## config.mk

```make
export PLATFORM = ihp-sg13g2
export DESIGN_NAME = game_timer_ctrl_flat
export DESIGN_NICKNAME = d
export VERILOG_FILES = /design/src/rtl/game_timer_ctrl_if.sv /design/src/rtl/game_timer_ctrl.sv /design/src/flat_wrapper.sv
export SDC_FILE = /design/constraint.sdc
export NUM_CORES = 1
export LEC_CHECK = 0
export ABC_AREA = 1
export BUFFER_PORTS_ARGS = -buffer_cell sg13g2_buf_2
export CAP_MARGIN = 20
export CORE_AREA = 20 20 120 113
export CTS_CLUSTER_DIAMETER = 100
export CTS_CLUSTER_SIZE = 8
export DETAILED_ROUTE_END_ITERATION = 6
export DIE_AREA = 0 0 140 133
export GPL_ROUTABILITY_DRIVEN = 0
export PLACE_DENSITY = 0.8
export SYNTH_ARGS = -nofsm -noshare
export SYNTH_HDL_FRONTEND = slang
export SYNTH_SLANG_ARGS = --single-unit
```

## constraint.sdc

```tcl
create_clock -name clk -period 1.55 [get_ports clk]
set_clock_uncertainty 0.2 [all_clocks]
set_input_delay 0.465 -clock clk [delete_from_list [all_inputs] [get_ports clk]]
set_output_delay 0.465 -clock clk [all_outputs]
set_load 0.1 [all_outputs]
```

## src/rtl/game_timer_ctrl_if.sv

```systemverilog
// rtl/game_timer_ctrl_if.sv - control inputs and run/time status of the game timer
interface game_timer_ctrl_if #(
    parameter int TIME_W = 11
);
    logic              start;
    logic              pause_btn;
    logic              playerDied;
    logic              menuScreen;
    logic              winScreen;
    logic [TIME_W-1:0] game_time;
    logic              tick;
    logic              running;
    logic              paused;
    logic              frozen;
    logic              timeout;

    modport master (
        output start, pause_btn, playerDied, menuScreen, winScreen,
        input  game_time, tick, running, paused, frozen, timeout
    );

    modport slave (
        input  start, pause_btn, playerDied, menuScreen, winScreen,
        output game_time, tick, running, paused, frozen, timeout
    );
endinterface

```

## src/rtl/game_timer_ctrl.sv

```systemverilog
// rtl/game_timer_ctrl.sv - game tick prescaler and run/pause/freeze/hold sequencer
module game_timer_ctrl #(
    parameter int CLK_HZ       = 25_000_000,
    parameter int TICK_HZ      = 10,
    parameter int TIME_W       = 11,
    parameter int MAX_TIME     = 1100,
    parameter int FREEZE_TICKS = 20
) (
    input  logic               clk,
    input  logic               reset,
    game_timer_ctrl_if.slave   bus
);
    localparam int DIV = CLK_HZ / TICK_HZ;
    localparam int PW  = (DIV > 1) ? $clog2(DIV) : 1;
    localparam int FW  = (FREEZE_TICKS > 0) ? $clog2(FREEZE_TICKS + 1) : 1;
    localparam logic [PW-1:0]     PRESC_LAST  = PW'(DIV - 1);
    localparam logic [TIME_W-1:0] TIME_MAX    = TIME_W'(MAX_TIME);
    localparam logic [FW-1:0]     FREEZE_LOAD = FW'(FREEZE_TICKS);

    typedef enum logic [2:0] {
        S_IDLE   = 3'd0,
        S_RUN    = 3'd1,
        S_PAUSE  = 3'd2,
        S_FREEZE = 3'd3,
        S_HOLD   = 3'd4
    } state_e;

    state_e            state_q, state_d;
    logic [TIME_W-1:0] game_time_q, game_time_d;
    logic [PW-1:0]     presc_q, presc_d;
    logic [FW-1:0]     freeze_q, freeze_d;
    logic              tick_q, tick_d;
    logic              sync1_q, sync2_q, sync3_q;
    logic              pause_edge;
    logic              wrap;

    // sync3_q is the registered previous level, so only rising edges of the button count
    assign pause_edge = sync2_q & ~sync3_q;
    assign wrap       = (presc_q == PRESC_LAST);

    always_ff @(posedge clk or negedge reset) begin
        if (!reset) begin
            state_q     <= S_IDLE;
            game_time_q <= '0;
            presc_q     <= '0;
            freeze_q    <= '0;
            tick_q      <= 1'b0;
            sync1_q     <= 1'b0;
            sync2_q     <= 1'b0;
            sync3_q     <= 1'b0;
        end else begin
            state_q     <= state_d;
            game_time_q <= game_time_d;
            presc_q     <= presc_d;
            freeze_q    <= freeze_d;
            tick_q      <= tick_d;
            sync1_q     <= bus.pause_btn;
            sync2_q     <= sync1_q;
            sync3_q     <= sync2_q;
        end
    end

    always_comb begin
        state_d     = state_q;
        game_time_d = game_time_q;
        presc_d     = presc_q;
        freeze_d    = freeze_q;
        tick_d      = 1'b0;

        if (bus.menuScreen) begin
            state_d     = S_IDLE;
            game_time_d = '0;
        end else begin
            unique case (state_q)
                S_IDLE: begin
                    game_time_d = '0;
                    if (bus.start) begin
                        state_d = S_RUN;
                        presc_d = '0;
                    end
                end
                S_RUN, S_PAUSE: begin
                    if (bus.playerDied) begin
                        state_d     = S_FREEZE;
                        game_time_d = '0;
                        presc_d     = '0;
                        freeze_d    = FREEZE_LOAD;
                    end else if (bus.winScreen) begin
                        state_d = S_HOLD;
                    end else if (pause_edge) begin
                        // prescaler keeps its value across the pause so no tick is lost or gained
                        state_d = (state_q == S_RUN) ? S_PAUSE : S_RUN;
                    end else if (state_q == S_RUN) begin
                        if (wrap) begin
                            presc_d = '0;
                            if (game_time_q != TIME_MAX) begin
                                game_time_d = game_time_q + 1'b1;
                                tick_d      = 1'b1;
                            end
                            if (game_time_q + 1'b1 == TIME_MAX || game_time_q == TIME_MAX) begin
                                state_d = S_HOLD;
                            end
                        end else begin
                            presc_d = presc_q + 1'b1;
                        end
                    end
                end
                S_FREEZE: begin
                    game_time_d = '0;
                    if (bus.winScreen) begin
                        state_d = S_HOLD;
                    end else if (freeze_q == '0) begin
                        state_d = S_RUN;
                    end else if (wrap) begin
                        presc_d  = '0;
                        freeze_d = freeze_q - 1'b1;
                        if (freeze_q == FW'(1)) begin
                            state_d = S_RUN;
                        end
                    end else begin
                        presc_d = presc_q + 1'b1;
                    end
                end
                S_HOLD: begin
                end
                default: begin
                    state_d = S_IDLE;
                end
            endcase
        end
    end

    assign bus.game_time = game_time_q;
    assign bus.tick      = tick_q;
    assign bus.running   = (state_q == S_RUN);
    assign bus.paused    = (state_q == S_PAUSE);
    assign bus.frozen    = (state_q == S_FREEZE);
    assign bus.timeout   = (game_time_q == TIME_MAX);
endmodule

```

## src/flat_wrapper.sv

```systemverilog
// flat-port wrapper written by rule: the top's interface ports become plain ports
module game_timer_ctrl_flat 
#(
    parameter int CLK_HZ       = 25_000_000,
    parameter int TICK_HZ      = 10,
    parameter int TIME_W       = 11,
    parameter int MAX_TIME     = 1100,
    parameter int FREEZE_TICKS = 20
)
  (clk, reset, bus_start, bus_pause_btn, bus_playerDied, bus_menuScreen, bus_winScreen, bus_game_time, bus_tick, bus_running, bus_paused, bus_frozen, bus_timeout);
  game_timer_ctrl_if #(.TIME_W(TIME_W)) bus_i ();
  input  logic clk;
  input  logic reset;
  input wire logic [$bits(bus_i.start)-1:0] bus_start;
  input wire logic [$bits(bus_i.pause_btn)-1:0] bus_pause_btn;
  input wire logic [$bits(bus_i.playerDied)-1:0] bus_playerDied;
  input wire logic [$bits(bus_i.menuScreen)-1:0] bus_menuScreen;
  input wire logic [$bits(bus_i.winScreen)-1:0] bus_winScreen;
  output wire logic [$bits(bus_i.game_time)-1:0] bus_game_time;
  output wire logic [$bits(bus_i.tick)-1:0] bus_tick;
  output wire logic [$bits(bus_i.running)-1:0] bus_running;
  output wire logic [$bits(bus_i.paused)-1:0] bus_paused;
  output wire logic [$bits(bus_i.frozen)-1:0] bus_frozen;
  output wire logic [$bits(bus_i.timeout)-1:0] bus_timeout;
  assign bus_i.start = bus_start;
  assign bus_i.pause_btn = bus_pause_btn;
  assign bus_i.playerDied = bus_playerDied;
  assign bus_i.menuScreen = bus_menuScreen;
  assign bus_i.winScreen = bus_winScreen;
  assign bus_game_time = bus_i.game_time;
  assign bus_tick = bus_i.tick;
  assign bus_running = bus_i.running;
  assign bus_paused = bus_i.paused;
  assign bus_frozen = bus_i.frozen;
  assign bus_timeout = bus_i.timeout;
  game_timer_ctrl #(.CLK_HZ(CLK_HZ), .TICK_HZ(TICK_HZ), .TIME_W(TIME_W), .MAX_TIME(MAX_TIME), .FREEZE_TICKS(FREEZE_TICKS)) u_core (.clk(clk), .reset(reset), .bus(bus_i));
endmodule
```

==> results by group, run 1 <==
Clock tree
  • CTS Root Cell: buf_4
  • TritonCTS clock tree: built
  • Clock Latency Late Sink: 0.23 ns
  • Clk buf depth: 2
  • Total CTS buffers: 9
  • Clock Sink Count: 45
  • Clk pin slew, worst setup/hold paths: 0.05 ns
  • Hold buffers post-CTS: 0
  • H-tree levels: 3

Setup path
  • Crit path top cell by count: nand2_2
  • CP Buf/Inv Count: 1
  • Crit path capture type: flop
  • CP Class: reg2reg
  • Critical Path Start: u_core.presc_q[0]$_DFFE_PN0P_
  • Worst Setup Start Kind: flop
  • Crit-path max FO: 4
  • Reg2reg start: u_core.presc_q[0]$_DFFE_PN0P_
  • CP cell instances: nand2_2 > nor2_2 > nand2_2 > nor2_2 > nand3b_1 > nor3_2 > nand3_1 > nor3_2 > buf_1 > nand2_2 > o21ai_1 > a21oi_1
  • Crit path arrival time: 1.71 ns
  • Top delay family on crit path: simple AND/OR/NAND/NOR gates
  • Slowest-stage cell, CP: dfrbpq_2
  • Req. time, crit path: 1.46 ns
  • Largest stage delay, worst path: 0.20 ns

Run
  • Max cap viols: 0

Detailed routing
  • Metal2 wire length: 5901 um
  • DR WL/cell: 22.06 um
  • DRT Pass-1 Iters: 4
  • Vias per inst: 5.930
  • Routed wire length on Metal3: 4613 um
  • Routed Antenna Nets: 0
  • Final WL: 11360 um
  • DRC viols: 0
  • 1st-iter DRT viols: 204
  • Routed length on Metal4: 844 um
  • Vias: 3054

Pwr
  • Overall Power: 0.003597 W
  • Pwr per Cell Area: 541.8 nW/um2
  • Clock power share: 14.3%
  • Comb pwr share: 35.6%
  • Pleak: 175.2 nW
  • Switching power: 0.001086 W
  • Switching share of power: 30.20%
  • Sequential share of power: 50.1%
  • Cell Int Power: 0.002510 W
  • Worst vdd ir: 0.005587 V

Logic synthesis
  • Area leader, netlist: dfrbpq_1
  • Yosys top cell area share: 46.59%
  • Syn Area/Cell: 13.48 um2
  • Yosys reg bits: 45
  • Largest family of logic cells by synthesized area: simple AND/OR/NAND/NOR gates
  • Net Count, Synth: 358
  • Post-synthesis mux area share: 0%
  • Compound-gate portion of the synthesized area: 11.31%
  • Synth Warn #: 1
  • Simple-Gate Fraction of Synth Area: 32.75%
  • Post-synthesis sequential area ratio: 46.59%
  • Distinct cells, synth: 28
  • Xor-xnor portion of the synthesized cell area: 1.841%
  • Synth area leaders: dfrbpq_1, nand2_1, inv_1
  • Post-Syn Area: 4732 um2
  • Post-Synthesis Cells: 351

Status
  • Status: finished with violations
  • Violated checks: hold timing, setup timing

Floorplanning
  • Starting Density: 54.52%
  • Tap cell count: 0
  • Total die area: 18620 um2
  • Num ports: 23
  • Die Wd: 140 um
  • # rows: 23
  • Die Height: 133 um
  • Total core area: 8680 um2

Layout
  • Design Area, Final: 6639 um2
  • Sequential cell area: 2234 um2
  • Most frequent cells in the layout: buf_1, inv_1, nand2_2, nand2_1, dfrbpq_1
  • NumNets Final: 518
  • Most common cell after layout, fill and taps aside: buf_1
  • Area delta synth->final: 40.30%
  • Multi-input logic area: 2449 um2
  • Fill count: 368
  • Antenna diodes: 0
  • Share of cells above drive strength 1: 31.46%

Timing
  • F_max: 0.5555 GHz
  • RSZ-0062 raised after global routing: yes
  • Fin. Hold Viols: 1
  • Max-slew headroom: 89.97%
  • Final Cycle Share: 116.1%
  • Final worst slack: -0.2501 ns
  • Post-layout minimum cycle time: 1.800 ns
  • # setup viols final: 30
  • Final Max Tran Viols: 0
  • Pins over their fanout limit: 0
  • Worst-margin pin slew: 0.2515 ns
  • Hold WS: -0.0002935 ns

GRT
  • Pin count of the biggest net entering global routing: 9
  • Initial antenna violation count: 0
  • Grt ovf: 0
  • Vias in the first global route: 2809
  • Global-route total usage across every layer: 7.640%
  • First-pass GRT wire length: 16370 um

Placement
  • Placed instance area: 5692 um2
  • Number of buffers added on ports: 22
  • Place WS: -0.2371 ns
  • Post-DP HPWL: 7282 um

Min path
  • Worst Hold Class: reg2reg
  • Critical hold path startpoint: u_core.sync1_q$_DFF_PN0_
kinds of logic after synthesis:
group / Yosys count
compound gates: 57
xor+xnor: 6
flops: 45
simple gates: 182
buf+inv: 61
through the flow:
step / instances / utilization (%) / TNS (ns)
final: 515 / 76.48 / -3.391
after global routing: 515 / 76.48 / -6.432
after CTS: 487 / 70.97 / -0.5593
after detailed placement: 452 / 65.57 / -5.088
after global placement: 452 / 65.57 / -4.024
after floorplan: 351 / - / -13.83
power by group through the flow:
stage | Combinational (W) | Clock [W] | Sequential [W]
6_report | 0.00128 | 0.000515 | 0.00180
5_1_grt | 0.00138 | 0.000566 | 0.00181
4_1_cts | 0.00103 | 0.000524 | 0.00179
3_5_place_dp | 0.000923 | 0 | 0.00182
3_3_place_gp | 0.000903 | 0 | 0.00181
2_1_floorplan | 0.000575 | 0 | 0.00185
sequential cells by signal, indices dropped and copies added (netlist names):
name                  flops
u_core.presc_q           22
u_core.freeze_q           5
u_core.sync1_q            1
u_core.sync3_q            1
u_core.sync2_q            1
u_core.bus.tick           1
u_core.bus.game_time     11
u_core.state_q            3
cell usage after synthesis:
| cell | count |
|---|---|
| nand4_1 | 6 |
| and2_1 | 1 |
| nand3b_1 | 2 |
| nor4_1 | 5 |
| o21ai_1 | 26 |
| dfrbpq_1 | 45 |
| xnor2_1 | 5 |
| nor2_1 | 39 |
| buf_2 | 1 |
| buf_4 | 2 |
| nor2_2 | 5 |
| a21o_1 | 1 |
| and4_1 | 1 |
| or2_1 | 1 |
| nand2b_1 | 7 |
| a22oi_1 | 2 |
| a21oi_1 | 26 |
| nor3_1 | 20 |
| a221oi_1 | 2 |
| inv_1 | 57 |
| nand2_1 | 62 |
| xor2_1 | 1 |
| and3_1 | 1 |
| nor2b_1 | 5 |
| inv_2 | 1 |
| nand2_2 | 4 |
| nand3_1 | 19 |
| nor3_2 | 4 |
layer usage:
layer / part of all wire (%) / track usage, % / up-vias
Metal1: - / - / 1513
Metal4: 7.4 / 0.2015 / 0
Metal5: 0 / 0 / -
Metal2: 52 / 19.44 / 1378
Metal3: 41 / 11.89 / 163
path summary, 6_finish.rpt:
check | slack [ns] | end | cells past startpoint
setup / recovery | -0.25 | u_core.presc_q[19]$_DFFE_PN0P_ | 12
hold / removal | -0.0003 | u_core.sync2_q$_DFF_PN0_ | 0
setup reg to reg | -0.25 | u_core.presc_q[19]$_DFFE_PN0P_ | 12
hold reg to reg | -0.0003 | u_core.sync2_q$_DFF_PN0_ | 0
max in group asynchronous | 0.54 | u_core.sync2_q$_DFF_PN0_ | 2
min in group asynchronous | 0.29 | u_core.freeze_q[0]$_DFFE_PN0P_ | 1
repair_timing:
| action | 4_1_cts | 5_1_grt |
|---|---|---|
| pin swaps | 13 | 24 |
| gates cloned | 0 | 0 |
| resized for setup | 32 | 51 |
| setup buffers | 22 | 62 |
| setup endpoints to repair | 20 | 41 |
area by class of cell:
type | count | share of cell area, %
multi-input combinational | 245 | 36.90
inverter | 58 | 5.630
sequential | 45 | 33.64
timing repair buffer | 152 | 21.29
clock buffer | 12 | 2.296
clock inverter | 3 | 0.2460
No activity file was read; power rests on OpenSTA's default activity.
==> run 2: changes to the inputs <==
--- a/config.mk
+++ b/config.mk
@@ -5,16 +5,16 @@
 export SDC_FILE = /design/constraint.sdc
 export NUM_CORES = 1
 export LEC_CHECK = 0
-export ABC_AREA = 1
 export BUFFER_PORTS_ARGS = -buffer_cell sg13g2_buf_2
 export CAP_MARGIN = 20
-export CORE_AREA = 20 20 120 113
+export CORE_AREA = 20 20 123 116
 export CTS_CLUSTER_DIAMETER = 100
 export CTS_CLUSTER_SIZE = 8
 export DETAILED_ROUTE_END_ITERATION = 6
-export DIE_AREA = 0 0 140 133
+export DIE_AREA = 0 0 143 136
 export GPL_ROUTABILITY_DRIVEN = 0
-export PLACE_DENSITY = 0.8
+export PLACE_DENSITY = 0.79
+export REMOVE_ABC_BUFFERS = 1
 export SYNTH_ARGS = -nofsm -noshare
 export SYNTH_HDL_FRONTEND = slang
 export SYNTH_SLANG_ARGS = --single-unit
==> run 2 against run 1 <==
  * The run still ends with hold timing, setup timing unresolved
  * Combinational power barely moved
  * Final cell count fell by 7.4%
  * Critical path depth fell by 8
  * Global-route usage fell by 0.29 points
  * Largest power group unchanged
  * Highest routed layer is now Metal5
==> results by group, run 2 <==
Floorplanning
  • Total die area: 19450 um2 (+4.4%)
  • Die Wd: 143 um (+2.1%)
  • # rows: 24 (+4.3%)
  • Num ports: 23 (unchanged)
  • Tap cell count: 0 (unchanged)
  • Die Height: 136 um (+2.3%)
  • Total core area: 9319 um2 (+7.4%)
  • Starting Density: 53.66% (-0.85 points)

Setup path
  • R2R Setup Slk: -0.12 ns (+0.13 ns)
  • R2R cell count: 8 (-4)
  • Req. time, crit path: 0.88 ns (-0.58 ns)
  • Reg-to-Reg End: u_core.presc_q[16]$_DFFE_PN0P_
  • Critical Path Start: u_core.bus.game_time[8]$_DFFE_PN0P_
  • Crit path capture type: output port
  • Slowest-stage cell, CP: nor4_2
  • Largest stage delay, worst path: 0.21 ns (about the same)
  • Crit-path max FO: 2 (-2)
  • Crit path arrival time: 1.01 ns (-0.70 ns)
  • CP cell instances: or2_1 > nor4_2 > and2_2 > buf_16
  • CP Class: reg2out
  • Reg2reg start: u_core.presc_q[8]$_DFFE_PN0P_
  • Worst Setup Start Kind: flop

Pwr
  • Pwr per Cell Area: 519.8 nW/um2 (-4.1%)
  • Comb pwr share: 37.0% (+1.4 points)
  • Pleak: 221.2 nW (+26%)
  • Worst vdd ir: 0.004649 V (-17%)
  • Switching power: 0.0009628 W (-11%)
  • Clock power share: 13.7% (-0.6 points)
  • Switching share of power: 27.46% (-2.7 points)
  • Cell Int Power: 0.002543 W (+1.3%)
  • Sequential share of power: 49.3% (-0.8 points)

Clock tree
  • TritonCTS clock tree: built
  • Clock Latency Late Sink: 0.23 ns (about the same)
  • Clk buf depth: 2 (unchanged)
  • Clk pin slew, worst setup/hold paths: 0.04 ns (about the same)
  • Hold buffers post-CTS: 0 (unchanged)
  • CTS Root Cell: buf_4
  • Clock Sink Count: 45 (unchanged)
  • H-tree levels: 3 (unchanged)
  • Total CTS buffers: 9 (unchanged)

GRT
  • Global-route total usage across every layer: 7.351% (-0.29 points)
  • Initial antenna violation count: 0 (unchanged)
  • First-pass GRT wire length: 16200 um (-1.0%)
  • Pin count of the biggest net entering global routing: 9 (unchanged)
  • Vias in the first global route: 2742 (-2.4%)
  • Grt ovf: 0 (unchanged)

Detailed routing
  • DRC viols: 0 (unchanged)
  • 1st-iter DRT viols: 224 (+9.8%)
  • Final WL: 11160 um (-1.8%)
  • Vias: 2989 (-2.1%)
  • DRT Pass-1 Iters: 5 (+1)
  • Routed wire length on Metal3: 4236 um (-8.2%)
  • Routed Antenna Nets: 0 (unchanged)
  • DR WL/cell: 23.39 um (+6.0%)
  • Metal2 wire length: 5929 um (+0.47%)
  • Vias per inst: 6.266 (+5.7%)
  • Routed length on Metal4: 976 um (+16%)
  • DR top layer: Metal5

Run
  • Max cap viols: 0 (unchanged)

Logic synthesis
  • Post-Synthesis Cells: 329 (-6.3%)
  • Syn Area/Cell: 15.20 um2 (+13%)
  • Synth area leaders: dfrbpq_1, o21ai_1, nand2_1
  • Area leader, netlist: dfrbpq_1
  • Top cells by count, synth: dfrbpq_1, nand2_1, o21ai_1
  • Post-Syn Area: 5000 um2 (+5.7%)
  • Synth Warn #: 1 (unchanged)
  • Distinct cells, synth: 35 (+25%)
  • Yosys top cell area share: 44.09% (-2.5 points)
  • Count leader, synth: dfrbpq_1
  • Yosys reg bits: 45 (unchanged)
  • Ys flop type: dfrbpq_1
  • Post-synthesis sequential area ratio: 44.09% (-2.5 points)

Layout
  • Layout Cells excl Fill: 477 (-7.4%)
  • Multi-input logic area: 2660 um2 (+8.6%)
  • NumNets Final: 483 (-6.8%)
  • Antenna diodes: 0 (unchanged)
  • Largest register FFs: 22 (unchanged)
  • Most frequent cells in the layout: buf_1, dfrbpq_1, o21ai_1, buf_2, nand2_1
  • Most common cell after layout, fill and taps aside: buf_1
  • Sequential cell area: 2217 um2 (-0.73%)
  • Final Util: 72.37% (-4.1 points)
  • Share of cells above drive strength 1: 25.79% (-5.7 points)
  • Area delta synth->final: 34.87%
  • Most flops, register: u_core.presc_q
  • Fill count: 377 (+2.4%)

Status
  • Status: finished with violations
  • Violated checks: hold timing, setup timing

Placement
  • Place WS: -0.1990 ns (+0.03816 ns)
  • Number of buffers added on ports: 22 (unchanged)
  • Inst Count DP: 434 (-4.0%)
  • Post-DP HPWL: 7658 um (+5.2%)

Timing
  • Final Cycle Share: 108.1% (-8.0 points)
  • # setup viols final: 12 (-60%)
  • Final worst slack: -0.1261 ns (+0.1240 ns)
  • Max-slew headroom: 91.12% (+1.1 points)
  • Fin. Hold Viols: 1 (unchanged)
  • Final Max Tran Viols: 0 (unchanged)
  • F_max: 0.5966 GHz (+7.4%)
  • Pins over their fanout limit: 0 (unchanged)
  • RSZ-0062 raised after global routing: yes
  • Hold WS: -0.001198 ns (-0.0009045 ns)
  • Worst-margin pin slew: 0.2227 ns (-0.02870 ns)
  • Post-layout minimum cycle time: 1.676 ns (-0.1240 ns)
  • Setup tns final: -0.6529 ns (+2.738 ns)

Min path
  • Worst hold endpoint: u_core.sync2_q$_DFF_PN0_
  • Critical hold path startpoint: u_core.sync1_q$_DFF_PN0_
  • Hold path depth: 0 (unchanged)
  • Worst Hold Class: reg2reg
-- run 2: cell types whose count changed in the layout (fill, tap and decap cells not counted), moves of 7 or more --
cell	before	now
dfrbpq_1	29	38
nand2_2	34	9
a21o_1	1	16
and2_1	1	8
inv_1	41	20
nor2_2	19	7
dfrbpq_2	16	7
inv_2	14	2
xor2_1	1	10
nand4_1	6	13
or2_1	1	8
buf_1	113	92
-- run 2: through the flow --
step / hold slack, ns / instance area [um2] / total power [W]
floorplan: -0.01642 / 4828 / 0.002252
detailed placement: -0.01205 / 5910 / 0.002670
finish: -0.001198 / 6744 / 0.003506
global placement: -0.01598 / 5910 / 0.002636
global route: 0.004237 / 6744 / 0.003657
CTS: 0.00009942 / 6292 / 0.003288
-- run 2: layer usage --
| metal | vias to the layer above | global-route usage, % |
|---|---|---|
| Metal5 | - | 0 |
| Metal4 | 6 | 0.4155 |
| Metal3 | 178 | 10.77 |
| Metal2 | 1334 | 19.34 |
| Metal1 | 1471 | - |
-- run 2: power by group through the flow --
stage | combinational [W] | clock, W | sequential, W
2_1_floorplan | 0.000497 | 0 | 0.00175
3_3_place_gp | 0.000894 | 0 | 0.00174
3_5_place_dp | 0.000925 | 0 | 0.00175
4_1_cts | 0.00107 | 0.000496 | 0.00172
5_1_grt | 0.00138 | 0.000535 | 0.00174
6_report | 0.00130 | 0.000479 | 0.00173
-- run 2: cell type report --
type	count	area share, %
multi-input cells	251	39.44
inverters	20	1.856
repair buffers	149	23.65
flip-flops and latches	45	32.88
clock buffers	9	1.937
clock inverters	3	0.2421
-- run 2: cells by family (layout without fill, tap and decap cells) --
group | Yosys count | after routing | share of synthesized area [%]
DFF | 45 | 45 | 44.09
and+or+nand+nor | 161 | 161 | 29.97
buffers and inverters | 33 | 181 | 5.697
xor gates and xnor gates | 14 | 14 | 4.064
muxes | 5 | 5 | 1.851
AOI/OAI and AO/OA | 71 | 71 | 14.33
-- run 2: worst max path at each step --
stage / endpoint / cells after the start
6_report: bus_timeout / 4
3_3_place_gp: u_core.presc_q[8]$_DFFE_PN0P_ / 8
5_1_grt: u_core.presc_q[16]$_DFFE_PN0P_ / 9
2_1_floorplan: u_core.presc_q[1]$_DFFE_PN0P_ / 6
4_1_cts: bus_timeout / 4
3_5_place_dp: u_core.presc_q[19]$_DFFE_PN0P_ / 8
-- run 2: timing repair --
action,CTS,global route
gates cloned,0,0
gates resized for setup,25,55
setup buffers,13,23
setup endpoints to repair,29,44
pin swaps,20,43
-- run 2: worst max-delay path: cells and delay by family (launching register included) --
| family | cells | cell delay (ns) |
|---|---|---|
| AND/OR/NAND/NOR | 3 | 0.50 |
| buffers and inverters | 1 | 0.10 |
| flip-flops | 1 | 0.18 |
==> run 3: changes to the inputs <==
--- a/config.mk
+++ b/config.mk
@@ -7,14 +7,15 @@
 export LEC_CHECK = 0
 export BUFFER_PORTS_ARGS = -buffer_cell sg13g2_buf_2
 export CAP_MARGIN = 20
-export CORE_AREA = 20 20 123 116
+export CORE_AREA = 20 20 118 111
 export CTS_CLUSTER_DIAMETER = 100
 export CTS_CLUSTER_SIZE = 8
 export DETAILED_ROUTE_END_ITERATION = 6
-export DIE_AREA = 0 0 143 136
+export DIE_AREA = 0 0 138 131
 export GPL_ROUTABILITY_DRIVEN = 0
-export PLACE_DENSITY = 0.79
+export PLACE_DENSITY = 0.83
 export REMOVE_ABC_BUFFERS = 1
+export SETUP_SLACK_MARGIN = 0.15
 export SYNTH_ARGS = -nofsm -noshare
 export SYNTH_HDL_FRONTEND = slang
 export SYNTH_SLANG_ARGS = --single-unit
==> constraint.sdc (replaced) <==
create_clock -name clk -period 1.6 [get_ports clk]
set_clock_uncertainty 0.2 [all_clocks]
set_input_delay 0.48 -clock clk [delete_from_list [all_inputs] [get_ports clk]]
set_output_delay 0.48 -clock clk [all_outputs]
set_load 0.1 [all_outputs]
==> run 3 against run 2 <==
  * The run ends with setup timing unresolved
  * Global-route usage increased by 1.2 points
  * Routed wire length increased by 22%
  * Worst hold slack improved by 0.059 ns
  * Power decreased by 2.1%
  * Critical path depth increased by 9
  * First-iteration DRC count increased by 25%
  * Clock power increased by 4%
  * Sequential cell count unchanged
==> results by group, run 3 (synthesis gave the netlist of run 2 again) <==
Status
  • Status: finished with violations
  • Violated checks: setup timing

Timing
  • Max-slew headroom: 88.69% (-2.4 points)
  • Final Max Tran Viols: 0 (unchanged)
  • Final worst slack: -0.1479 ns (-0.02180 ns)
  • Pins over their fanout limit: 0 (unchanged)
  • RSZ-0062 raised after global routing: yes
  • Setup tns final: -2.716 ns (-2.063 ns)
  • Fin. Hold Viols: 0 (-1)
  • Post-layout minimum cycle time: 1.748 ns
  • F_max: 0.5721 GHz
  • Worst-margin pin slew: 0.2835 ns (+0.06077 ns)
  • # setup viols final: 36 (+24)
  • Final Cycle Share: 109.2%

Clock tree
  • Clock Latency Late Sink: 0.24 ns (about the same)
  • Clock Sink Count: 45 (unchanged)
  • Clk buf depth: 2 (unchanged)
  • H-tree levels: 3 (unchanged)
  • Total CTS buffers: 9 (unchanged)
  • TritonCTS clock tree: built
  • CTS Root Cell: buf_4
  • Clk pin slew, worst setup/hold paths: 0.05 ns (about the same)

Detailed routing
  • DR WL/cell: 28.63 um (+22%)
  • Vias per inst: 6.863 (+9.5%)
  • 1st-iter DRT viols: 279 (+25%)
  • DRC viols: 0 (unchanged)
  • Routed Antenna Nets: 0 (unchanged)
  • DRT Pass-1 Iters: 5 (unchanged)
  • Routed length on Metal4: 2207 um (+130%)
  • Metal2 wire length: 6548 um (+10%)
  • Final WL: 13600 um (+22%)
  • Vias: 3260 (+9.1%)
  • Routed wire length on Metal3: 4824 um (+14%)

Setup path
  • Largest stage delay, worst path: 0.20 ns (about the same)
  • Req. time, crit path: 1.51 ns (+0.63 ns)
  • Crit-path max FO: 7 (+5)
  • Reg-to-Reg End: u_core.bus.game_time[5]$_DFFE_PN0P_
  • CP cell instances: or2_1 > nor4_2 > buf_1 > buf_2 > buf_1 > buf_2 > a21oi_2 > buf_2 > buf_2 > nand4_1 > buf_4 > nor3_2 > a21o_1
  • R2R Setup Slk: -0.15 ns (-0.03 ns)
  • Slowest-stage cell, CP: nor4_2
  • Crit path top cell by count: buf_2
  • CP Class: reg2reg
  • Reg2reg start: u_core.bus.game_time[8]$_DFFE_PN0P_
  • Crit path arrival time: 1.66 ns (+0.65 ns)
  • Worst Setup Start Kind: flop
  • Crit path capture type: flop
  • R2R cell count: 13 (+5)

GRT
  • Initial antenna violation count: 0 (unchanged)
  • First-pass GRT wire length: 17850 um (+10%)
  • Grt ovf: 0 (unchanged)
  • Pin count of the biggest net entering global routing: 9 (unchanged)
  • Vias in the first global route: 2895 (+5.6%)
  • Global-route total usage across every layer: 8.511% (+1.2 points)

Min path
  • Worst Hold Class: reg2reg
  • Hold path depth: 0 (unchanged)
  • Critical hold path startpoint: u_core.sync2_q$_DFF_PN0_
  • Worst hold endpoint: u_core.sync3_q$_DFF_PN0_

Floorplanning
  • Total core area: 8471 um2 (-9.1%)
  • # rows: 23 (-4.2%)
  • Die Wd: 138 um (-3.5%)
  • Die Height: 131 um (-3.7%)
  • Num ports: 23 (unchanged)
  • Total die area: 18080 um2 (-7.0%)
  • Starting Density: 59.03% (+5.4 points)
  • Tap cell count: 0 (unchanged)

Layout
  • Largest register FFs: 22 (unchanged)
  • Most frequent cells in the layout: buf_1, buf_2, o21ai_1, dfrbpq_1, nand2_1
  • NumNets Final: 481 (-0.41%)
  • Share of cells above drive strength 1: 30.32% (+4.5 points)
  • Area delta synth->final: 35.67%
  • Most flops, register: u_core.presc_q
  • Fill count: 275 (-27%)
  • Most common cell after layout, fill and taps aside: buf_1
  • Antenna diodes: 0 (unchanged)

Pwr
  • Worst vdd ir: 0.003153 V (-32%)
  • Pwr per Cell Area: 505.8 nW/um2 (-2.7%)
  • Pleak: 173.5 nW (-22%)

Run
  • Max cap viols: 0 (unchanged)

Placement
  • Place WS: -0.1337 ns (+0.06522 ns)
  • Number of buffers added on ports: 22 (unchanged)
  • Post-DP HPWL: 7165 um (-6.4%)
[run 3: worst max path at each step]
stage | start | to | slack (ns) | cells after the start
after floorplan | u_core.state_q[2]$_DFFE_PN0P_ | u_core.presc_q[1]$_DFFE_PN0P_ | -0.70 | 6
after global placement | bus_winScreen | u_core.presc_q[21]$_DFFE_PN0P_ | -0.09 | 8
after detailed placement | bus_winScreen | u_core.presc_q[15]$_DFFE_PN0P_ | -0.13 | 8
after CTS | u_core.bus.game_time[4]$_DFFE_PN0P_ | bus_timeout | -0.04 | 4
after global routing | u_core.bus.game_time[8]$_DFFE_PN0P_ | u_core.bus.game_time[6]$_DFFE_PN0P_ | -0.19 | 13
final | u_core.bus.game_time[8]$_DFFE_PN0P_ | u_core.bus.game_time[5]$_DFFE_PN0P_ | -0.15 | 13
[run 3: what timing repair did]
action | in CTS | in global routing
hold buffers | 1 | 0
cloned | 0 | 0
endpoints found under the hold margin | 1 | 0
setup buffers | 27 | 23
pin swaps | 35 | 42
endpoints found under the setup margin | 51 | 54
resized for setup | 69 | 51
[run 3: critical path: cells and delay by family (launching register included)]
| family | cells | cell delay, ns |
|---|---|---|
| AO/OA/AOI/OAI | 2 | 0.18 |
| AND/OR/NAND/NOR | 4 | 0.42 |
| buffers and inverters | 7 | 0.66 |
| flip-flops | 1 | 0.18 |
[run 3: routing by layer]
layer / up-vias / GRT usage (%) / part of all wire (%)
Metal1: 1470 / - / -
Metal2: 1457 / 23.15 / 48
Metal3: 326 / 11.60 / 35
Metal4: 7 / 0.9011 / 16
Metal5: - / 0 / 0.15
[run 3: power by group]
part           internal [W]  switching (W)
registers           0.00163      0.0000562
logic              0.000568       0.000683
clock network      0.000213       0.000283
total               0.00241        0.00102
[run 3: layout make-up]
class	count	area, um2	share of cell area (%)
Clock buffer	9	130.6	1.926
Clock inverter	3	16.33	0.2407
Inverter	20	121.6	1.792
Multi-Input combinational cell	251	2693	39.69
Sequential cell	45	2230	32.87
Timing Repair Buffer	147	1593	23.48
[run 3: metrics by stage]
stage	utilization (%)	hold WS (ns)	cells	instance area [um2]	total power, W
after global placement	66.61	-0.01499	412	5643	0.002469
final	80.08	0.05820	475	6784	0.003431
after global routing	80.08	0.06150	475	6784	0.003525
after detailed placement	66.61	-0.01339	412	5643	0.002491
after CTS	75.56	0.02208	452	6401	0.003202
after floorplan	-	-0.01642	316	4828	0.002182
